<file path="src/rtl/xadc_drp_responder.sv">
// XADC DRP responder and aux4/aux12 conversion sequencer.
// Stands in for the XADC primitive; samples are injected through ports.
module xadc_drp_responder #(
    parameter int READ_LATENCY = 4,
    parameter int CONV_CYCLES  = 26
) (
    input  logic        xadc_dclk,
    input  logic        xadc_reset,
    input  logic        den,
    input  logic        dwe,
    input  logic [6:0]  daddr,
    input  logic [15:0] di,
    output logic [15:0] do_data,
    output logic        drdy,
    output logic        eoc,
    output logic        eos,
    output logic [4:0]  channel,
    output logic        busy,
    input  logic [11:0] aux4_sample,
    input  logic        aux4_sample_valid,
    input  logic [11:0] aux12_sample,
    input  logic        aux12_sample_valid,
    output logic        protocol_error
);

    localparam logic [6:0] ADDR_AUX4  = 7'h14;
    localparam logic [6:0] ADDR_AUX12 = 7'h1C;
    localparam logic [6:0] ADDR_CFG0  = 7'h40;
    localparam logic [6:0] ADDR_CFG1  = 7'h41;
    localparam logic [6:0] ADDR_CFG2  = 7'h42;

    localparam logic [4:0] CH_AUX4  = 5'd4;
    localparam logic [4:0] CH_AUX12 = 5'd12;

    localparam int CW = (CONV_CYCLES > 2) ? $clog2(CONV_CYCLES) : 1;
    localparam logic [CW-1:0] CNT_LAST = CW'(CONV_CYCLES - 1);
    localparam logic [CW-1:0] CNT_PRE  = CW'(CONV_CYCLES - 2);

    localparam bit            LAT_ONE  = (READ_LATENCY == 1);
    localparam logic [3:0]    LAT_INIT = 4'(READ_LATENCY - 1);

    logic [CW-1:0] conv_cnt;
    logic          conv_last;

    logic [11:0]   stage_aux4;
    logic [11:0]   stage_aux12;
    logic [11:0]   stat_aux4;
    logic [11:0]   stat_aux12;
    logic [15:0]   cfg0;
    logic [15:0]   cfg1;
    logic [15:0]   cfg2;

    logic          pend;
    logic [3:0]    lat_cnt;
    logic          cap_we;
    logic [6:0]    cap_addr;
    logic [15:0]   cap_wdata;
    logic [15:0]   cap_rdata;

    logic [15:0]   rd_val;
    logic          drp_busy;
    logic          accept;
    logic          finish;
    logic          fin_we;
    logic [6:0]    fin_addr;
    logic [15:0]   fin_wdata;
    logic [15:0]   fin_rdata;

    assign conv_last = (conv_cnt == CNT_LAST);

    // Register read mux over the current (pre-edge) register contents
    always_comb begin
        rd_val = 16'h0000;
        case (daddr)
            ADDR_AUX4:  rd_val = {stat_aux4, 4'b0000};
            ADDR_AUX12: rd_val = {stat_aux12, 4'b0000};
            ADDR_CFG0:  rd_val = cfg0;
            ADDR_CFG1:  rd_val = cfg1;
            ADDR_CFG2:  rd_val = cfg2;
            default:    rd_val = 16'h0000;
        endcase
    end

    // Transaction accept and completion; latency 1 completes straight from the inputs
    always_comb begin
        drp_busy = pend | drdy;
        accept   = den & ~drp_busy;
        if (LAT_ONE) begin
            finish    = accept;
            fin_we    = dwe;
            fin_addr  = daddr;
            fin_wdata = di;
            fin_rdata = rd_val;
        end else begin
            finish    = pend && (lat_cnt == 4'd1);
            fin_we    = cap_we;
            fin_addr  = cap_addr;
            fin_wdata = cap_wdata;
            fin_rdata = cap_rdata;
        end
    end

    // Conversion counter, channel rotation and eoc/eos/busy strobes
    always_ff @(posedge xadc_dclk) begin
        if (xadc_reset) begin
            conv_cnt <= '0;
            channel  <= CH_AUX4;
            eoc      <= 1'b0;
            eos      <= 1'b0;
            busy     <= 1'b0;
        end else begin
            conv_cnt <= conv_last ? '0 : conv_cnt + 1'b1;
            busy     <= ~conv_last;
            eoc      <= (conv_cnt == CNT_PRE);
            eos      <= (conv_cnt == CNT_PRE) && (channel == CH_AUX12);
            if (conv_last) begin
                channel <= (channel == CH_AUX4) ? CH_AUX12 : CH_AUX4;
            end
        end
    end

    // Staging loads on valid; status loads at end of its channel's eoc cycle
    always_ff @(posedge xadc_dclk) begin
        if (xadc_reset) begin
            stage_aux4  <= '0;
            stage_aux12 <= '0;
            stat_aux4   <= '0;
            stat_aux12  <= '0;
        end else begin
            if (aux4_sample_valid) begin
                stage_aux4 <= aux4_sample;
            end
            if (aux12_sample_valid) begin
                stage_aux12 <= aux12_sample;
            end
            if (conv_last && channel == CH_AUX4) begin
                stat_aux4 <= aux4_sample_valid ? aux4_sample : stage_aux4;
            end
            if (conv_last && channel == CH_AUX12) begin
                stat_aux12 <= aux12_sample_valid ? aux12_sample : stage_aux12;
            end
        end
    end

    // DRP transaction tracking, read data, config writes and error flag
    always_ff @(posedge xadc_dclk) begin
        if (xadc_reset) begin
            pend           <= 1'b0;
            lat_cnt        <= '0;
            cap_we         <= 1'b0;
            cap_addr       <= '0;
            cap_wdata      <= '0;
            cap_rdata      <= '0;
            drdy           <= 1'b0;
            do_data        <= '0;
            protocol_error <= 1'b0;
            cfg0           <= '0;
            cfg1           <= '0;
            cfg2           <= '0;
        end else begin
            drdy    <= 1'b0;
            do_data <= '0;
            if (den && drp_busy) begin
                protocol_error <= 1'b1;
            end
            if (accept && !LAT_ONE) begin
                pend      <= 1'b1;
                lat_cnt   <= LAT_INIT;
                cap_we    <= dwe;
                cap_addr  <= daddr;
                cap_wdata <= di;
                cap_rdata <= rd_val;
            end else if (pend) begin
                if (lat_cnt == 4'd1) begin
                    pend <= 1'b0;
                end else begin
                    lat_cnt <= lat_cnt - 1'b1;
                end
            end
            if (finish) begin
                drdy    <= 1'b1;
                do_data <= fin_we ? 16'h0000 : fin_rdata;
                if (fin_we) begin
                    case (fin_addr)
                        ADDR_CFG0: cfg0 <= fin_wdata;
                        ADDR_CFG1: cfg1 <= fin_wdata;
                        ADDR_CFG2: cfg2 <= fin_wdata;
                        default:   ;
                    endcase
                end
            end
        end
    end

endmodule

</file>
<file path="config.mk">
export PLATFORM = asap7
export DESIGN_NAME = xadc_drp_responder
export DESIGN_NICKNAME = d
export VERILOG_FILES = /design/src/rtl/xadc_drp_responder.sv
export SDC_FILE = /design/constraint.sdc
export NUM_CORES = 1
export LEC_CHECK = 0
export BUFFER_PORTS_ARGS = -buffer_cell BUFx2_ASAP7_75t_R
export CAP_MARGIN = 30
export CELL_PAD_IN_SITES_DETAIL_PLACEMENT = 1
export CELL_PAD_IN_SITES_GLOBAL_PLACEMENT = 1
export CORE_MARGIN = 2
export CORE_UTILIZATION = 41
export CORNER = BC
export CTS_CLUSTER_DIAMETER = 20
export DETAILED_ROUTE_END_ITERATION = 7
export MAX_ROUTING_LAYER = M5
export PLACE_DENSITY_LB_ADDON = 0.1
export SLEW_MARGIN = 10
export SYNTH_ARGS = -nofsm -noshare
export SYNTH_HDL_FRONTEND = slang
export SYNTH_SLANG_ARGS = --single-unit
</file>
<file path="constraint.sdc">
# times in ps, capacitances in fF
create_clock -name xadc_dclk -period 310 [get_ports xadc_dclk]
set_input_delay 0 -clock xadc_dclk [delete_from_list [all_inputs] [get_ports xadc_dclk]]
set_output_delay 0 -clock xadc_dclk [all_outputs]
set_load 1 [all_outputs]
</file>
==> impl_metrics.yaml, run 1 <==
outcome:
  status: "finished clean"
cts:
  cts_resized: 0
  cts_htree_levels: 4
  cts_tree: "built"
  numCtsBuffers: 17
  clkSlewWorstSetupHoldPaths_ps: 14
  clk_latency_ps: 69
  clk_path_buf_depth: 2
  cts_sinks: 168
  cts_setup_buffers: 0
  cts_root_buffer: "BUFx4"
worst_setup_path:
  cp-start-kind: "flip-flop"
  reg2reg_slack_ps: 82
  rr_worst_depth: 4
  worstReg2RegEnd: "stat_aux12[3]"
  worstPathRequired_ps: 365
  criticalPathCategory: "reg2reg"
  cp-end-kind: "flip-flop"
  critPathArrivalTime_ps: 282
  r2r-start: "conv_cnt[0]"
  critPathMaxFanout: 21
synth:
  seq_area_frac_synth: 0.439
  yosys_register_bits: 168
  yosysTopAreaCell: "DFFHQNx1"
  ys_types: 37
  syn_area_um2: 112
  synth_area_leaders: "DFFHQNx1 (44%), NOR2x1 (8.8%), OA211x2 (5.5%)"
  synth_top_area_frac: 0.439
  synthCells: 857
  synth.avg_cell_area_um2: 0.130
  yosys_warnings: 1
die:
  die_h_um: 20.5
  die_area_um2: 420
  core_um2: 266
  initial_core_util: 0.420
  dieWidth_um: 20.5
  io_pins: 79
  num_rows: 60
power_and_ir_drop:
  p_comb_frac: 0.131
  clkPwrFrac: 0.437
  power.switching_w: 0.000508
  powerDensity_nw_per_um2: 14800
  p_seq_frac: 0.432
  peakVddDrop_mv: 5.20
  switching_share: 0.248
  p_int_w: 0.00154
  p_leak_nw: 85.4
layout:
  syn_to_final_growth_pct: 23.7
  drive_above_1_share: 0.456
  layout.nets: 1155
  diodes: 0
  final_common_cell: "BUFx2"
  mostFrequentLayoutCells: "BUFx2 (285), DFFHQNx1 (168), NOR2x1 (112)"
hold_path:
  holdCritStartpoint: "di[11]"
  min_path_cells: 6
  worst_hold_path.endpoint: "cap_wdata[11]"
  hold_path_class: "in2reg"
global_routing:
  grtUsageTotal: 0.102
  grt_max_degree: 63
  grt_overflow: 0
  grt_pass1_wl_um: 4240
  grt_pass1_vias: 8157
routing:
  wl_m4_um: 181
  detail-route-antenna-nets: 0
  vias_per_cell: 6.67
  dr.pass1.iters: 6
  wl_m3_um: 1290
  drc_errors: 0
  routed_wl_um: 2750
  first_iter_violations: 237
  num_vias: 8232
  wire_per_inst_um: 2.23
  m2_length_um: 1210
timing:
  skew_ps: 11.6
  slew_headroom: 0.509
  setup_viol: 0
  worstMarginPinSlew_ps: 157
  rsz0062_at_grt: "false"
  hold_viol_final: 0
  min_period_over_period: 0.734
  setup_ws_ps: 82.3
  max_freq_mhz: 4390
  min_period_ps: 228
  slew_viol_final: 0
  fin_setup_tns_ps: 0
place:
  place_hpwl_um: 1710
  gp_congestion: 0.587
  portBuffers: 74
  dp_slack_ps: 85.5
flow_run:
  maxCapViolations: 0
-- metal layers --
metal  share of wire  GRT usage  up-vias
M7                 0          -        -
M5             0.025     0.0192        0
M1                 -          -     3361
M4             0.066     0.0232       47
M6                 0          -        0
M3              0.47      0.154      309
M2              0.44      0.187     4515
-- Yosys cell counts --
master and count:
XOR2x2 2, AOI221x1 3, DFFHQNx1 168, AND5x2 2, AO21x2 20, TIEHIx1 1, NAND2x1 65, XNOR2x2 2
OR5x2 3, OA21x2 48, OR4x2 6, OR5x1 1, NAND3x1 2, OAI21x1 4, AO21x1 33, TIELOx1 1
AND4x2 1, INVx1 92, NOR2x1 112, OR2x2 2, AND2x2 31, OR4x1 13, OA31x2 2, AND3x1 14
AND4x1 34, OA211x2 53, AOI21x1 36, BUFx6f 5, AO32x1 9, BUFx2 61, OR3x4 2, OR3x1 18
AND5x1 1, BUFx3 4, NAND2x2 2, AO31x2 3, INVx3 1
-- per-stage QoR --
| step | util | std cells | power [W] | hold WS [ps] | area [µm²] |
|---|---|---|---|---|---|
| final | 0.520 | 1235 | 0.00205 | 1.07 | 138 |
| after detailed placement | 0.437 | 992 | 0.00111 | 20.4 | 116 |
| after global placement | 0.437 | 992 | 0.00111 | 20.4 | 116 |
| after CTS | 0.517 | 1226 | 0.00205 | 0.0468 | 138 |
| after floorplan | - | 859 | 0.00108 | 0.394 | 112 |
| after global routing | 0.520 | 1235 | 0.00209 | 0.450 | 138 |
-- worst max-delay path by stage --
| stage | slack, ps | startpoint | endpoint |
|---|---|---|---|
| 6_report | 82 | conv_cnt[0] | stat_aux12[3] |
| 5_1_grt | 76 | conv_cnt[0] | stat_aux12[3] |
| 4_1_cts | 83 | conv_cnt[0] | stat_aux12[3] |
| 3_5_place_dp | 85 | conv_cnt[0] | stat_aux12[1] |
| 3_3_place_gp | 90 | conv_cnt[0] | stat_aux12[0] |
| 2_1_floorplan | 120 | lat_cnt[0] | cfg1[10] |
-- state kept, by name (all words and copies together), names as in the netlist, 4 cells and up --
| name | flops |
|---|---|
| cap_addr | 7 |
| cap_rdata | 16 |
| cap_wdata | 16 |
| cfg0 | 16 |
| cfg1 | 16 |
| cfg2 | 16 |
| conv_cnt | 5 |
| do_data | 16 |
| lat_cnt | 4 |
| stage_aux12 | 12 |
| stage_aux4 | 12 |
| stat_aux12 | 12 |
| stat_aux4 | 12 |
-- critical path: stages (launching register included) --
cell and delay [ps]:
DFFHQNx1 51, OR2x2 27, OR4x1 83, BUFx3 39, AOI21x1 10
-- power by group through the flow --
| stage | logic [W] | clock network, W | registers [W] |
|---|---|---|---|
| floorplan | 0.000175 | 0 | 0.000905 |
| global placement | 0.000198 | 0 | 0.000911 |
| detailed placement | 0.000201 | 0 | 0.000912 |
| CTS | 0.000262 | 0.000901 | 0.000887 |
| global route | 0.000281 | 0.000924 | 0.000888 |
| finish | 0.000269 | 0.000895 | 0.000886 |
-- cell families after synthesis --
logic type,after synthesis,synth area share
compound gates,211,0.210
xor+xnor,4,0.00574
buf+inv,163,0.0862
flops,168,0.439
other cells,2,0.000783
simple gates,309,0.258
-- cell type report --
cell class	count	area (µm²)
Multi-Input combinational cell	524	53.1
Clock inverter	7	0.714
Tap cell	120	3.50
Tie cell	4	0.175
Timing Repair Buffer	294	21.7
Inverter	93	4.11
Clock buffer	25	5.82
Sequential cell	168	49.0
Fill cell	1836	128
-- repair_timing --
action                                  CTS  global route
endpoints found under the setup margin    0             0
endpoints found under the hold margin    91             9
hold buffers                            202             9
(Power assumes the default switching activity.)
==> run 2: changes to the inputs <==
Clock period 310 ps to 190 ps, I/O delays scaled along.
==> impl_metrics.yaml, run 2 (synthesis results as in run 1) <==
outcome:
  status: "finished clean"
timing:
  fin_setup_tns_ps: 0
  max_freq_mhz: 5360
  rsz0062_at_grt: "false"
  slew_viol_final: 0
  hold_viol_final: 0
  skew_ps: 5.16
  min_period_ps: 187
  slew_headroom: 0.733
  worstMarginPinSlew_ps: 85.5
  setup_viol: 0
  min_period_over_period: 0.983
routing:
  first_iter_violations: 156
  routed_wl_um: 2690
  detail-route-antenna-nets: 0
  drc_errors: 0
  wire_per_inst_um: 2.15
  vias_per_cell: 6.56
  dr.pass1.iters: 4
  num_vias: 8224
worst_setup_path:
  worstReg2RegEnd: "cfg2[6]"
  reg2reg_slack_ps: 3
  rr_worst_depth: 4
  cp_slowest_cell: "OR5x2"
  critPathMaxFanout: 16
  path_buf_inv: 0
  r2r-start: "lat_cnt[2]"
  cp-start-kind: "flip-flop"
  path_delay_family: "simple AND/OR/NAND/NOR gates"
  path_cells: "NAND2x2 > OR4x1 > OR5x2 > AO21x2"
  worstPathRequired_ps: 248
  max_stage_delay_ps: 59
  criticalPathCategory: "reg2reg"
  critPathArrivalTime_ps: 245
  cp-end-kind: "flip-flop"
die:
  initial_core_util: 0.420
  core_um2: 266
  io_pins: 79
  die_area_um2: 420
  dieWidth_um: 20.5
  die_h_um: 20.5
  num_rows: 60
power_and_ir_drop:
  p_seq_frac: 0.445
  peakVddDrop_mv: 7.83
  power.switching_w: 0.000804
  p_int_w: 0.00243
  switching_share: 0.249
  p_comb_frac: 0.142
  p_leak_nw: 87.3
  clkPwrFrac: 0.413
  powerDensity_nw_per_um2: 23200
layout:
  mostFrequentLayoutCells: "BUFx2 (284), DFFHQNx1 (168), NOR2x1 (112)"
  final_common_cell: "BUFx2"
  fin_util: 0.525
  drive_above_1_share: 0.464
  stdcell_count: 1253
  diodes: 0
  syn_to_final_growth_pct: 25.0
  final_cell_area_um2: 140
  layout.nets: 1174
global_routing:
  grt_pass1_wl_um: 4210
  grt_pass1_vias: 8093
  grtUsageTotal: 0.101
  grt_overflow: 0
  grt_max_degree: 36
cts:
  clk_latency_ps: 64
  clk_path_buf_depth: 2
  cts_htree_levels: 4
  cts_tree: "built"
  cts_root_buffer: "BUFx4"
  numCtsBuffers: 17
  cts_sinks: 168
  clkSlewWorstSetupHoldPaths_ps: 13
  cts_setup_buffers: 0
place:
  portBuffers: 74
  place_inst: 1014
  place_hpwl_um: 1800
  gp_congestion: 0.594
  dpl_cell_area_um2: 119
hold_path:
  holdCritStartpoint: "den"
  hold_path_class: "in2reg"
  worst_hold_path.endpoint: "protocol_error"
  min_path_cells: 7
flow_run:
  maxCapViolations: 0
-- run 2: cell types whose count changed in the layout (fill, tap and decap cells not counted), sizes merged --
| cell | previous run | this run |
|---|---|---|
| BUF | 319 | 338 |
| INV | 100 | 99 |
-- run 2: worst max path at each step --
stage | startpoint | endpoint | slack (ps) | cells after the start
after global placement | lat_cnt[2] | cfg1[1] | 6 | 4
after CTS | lat_cnt[2] | cfg2[8] | 6 | 4
after global routing | lat_cnt[2] | cfg2[6] | 0.02 | 4
after detailed placement | lat_cnt[2] | cfg1[1] | 3 | 4
final | lat_cnt[2] | cfg2[6] | 3 | 4
after floorplan | lat_cnt[0] | cfg1[10] | 0.09 | 5
-- run 2: metrics by stage --
stage               hold slack [ps]  worst slack (ps)  power (W)
finish                         2.87              3.31    0.00324
detailed placement             20.4              2.75    0.00183
global placement               19.5              6.23    0.00183
CTS                           0.689              6.19    0.00324
floorplan                     0.394            0.0896    0.00176
global route                 0.0733            0.0234    0.00331
-- run 2: what timing repair did --
item,in CTS,in global routing
gates resized for setup,0,0
hold buffers,208,0
hold endpoints to repair,113,0
-- run 2: worst reg2reg max path, stage by stage (launching register included) --
cell,delay [ps]
DFFHQNx1,46
NAND2x2,11
OR4x1,33
OR5x2,60
AO21x2,34
-- run 2: final cells by class --
cell class,instances,area [µm²]
inverters,93,4.11
multi-input cells,524,53.1
fillers,1857,126
well taps,120,3.50
flip-flops and latches,168,49.0
repair buffers,313,23.9
tie cells,4,0.175
clock buffers,25,5.29
clock inverters,6,0.554
-- run 2: routing by layer --
metal | vias to the layer above | routed length, µm | global-route usage
M1 | 3397 | - | -
M2 | 4485 | 1200 | 0.189
M3 | 297 | 1250 | 0.149
M4 | 45 | 188 | 0.0232
M5 | 0 | 61 | 0.0171
M6 | 0 | 0 | -
M7 | - | 0 | -
-- run 2: power by group through the flow --
stage / Combinational (W) / Clock [W] / Sequential, W
after floorplan: 0.000286 / 0 / 0.00148
after global placement: 0.000349 / 0 / 0.00148
after CTS: 0.000458 / 0.00134 / 0.00144
final: 0.000461 / 0.00134 / 0.00144
after detailed placement: 0.000354 / 0 / 0.00148
after global routing: 0.000482 / 0.00139 / 0.00144
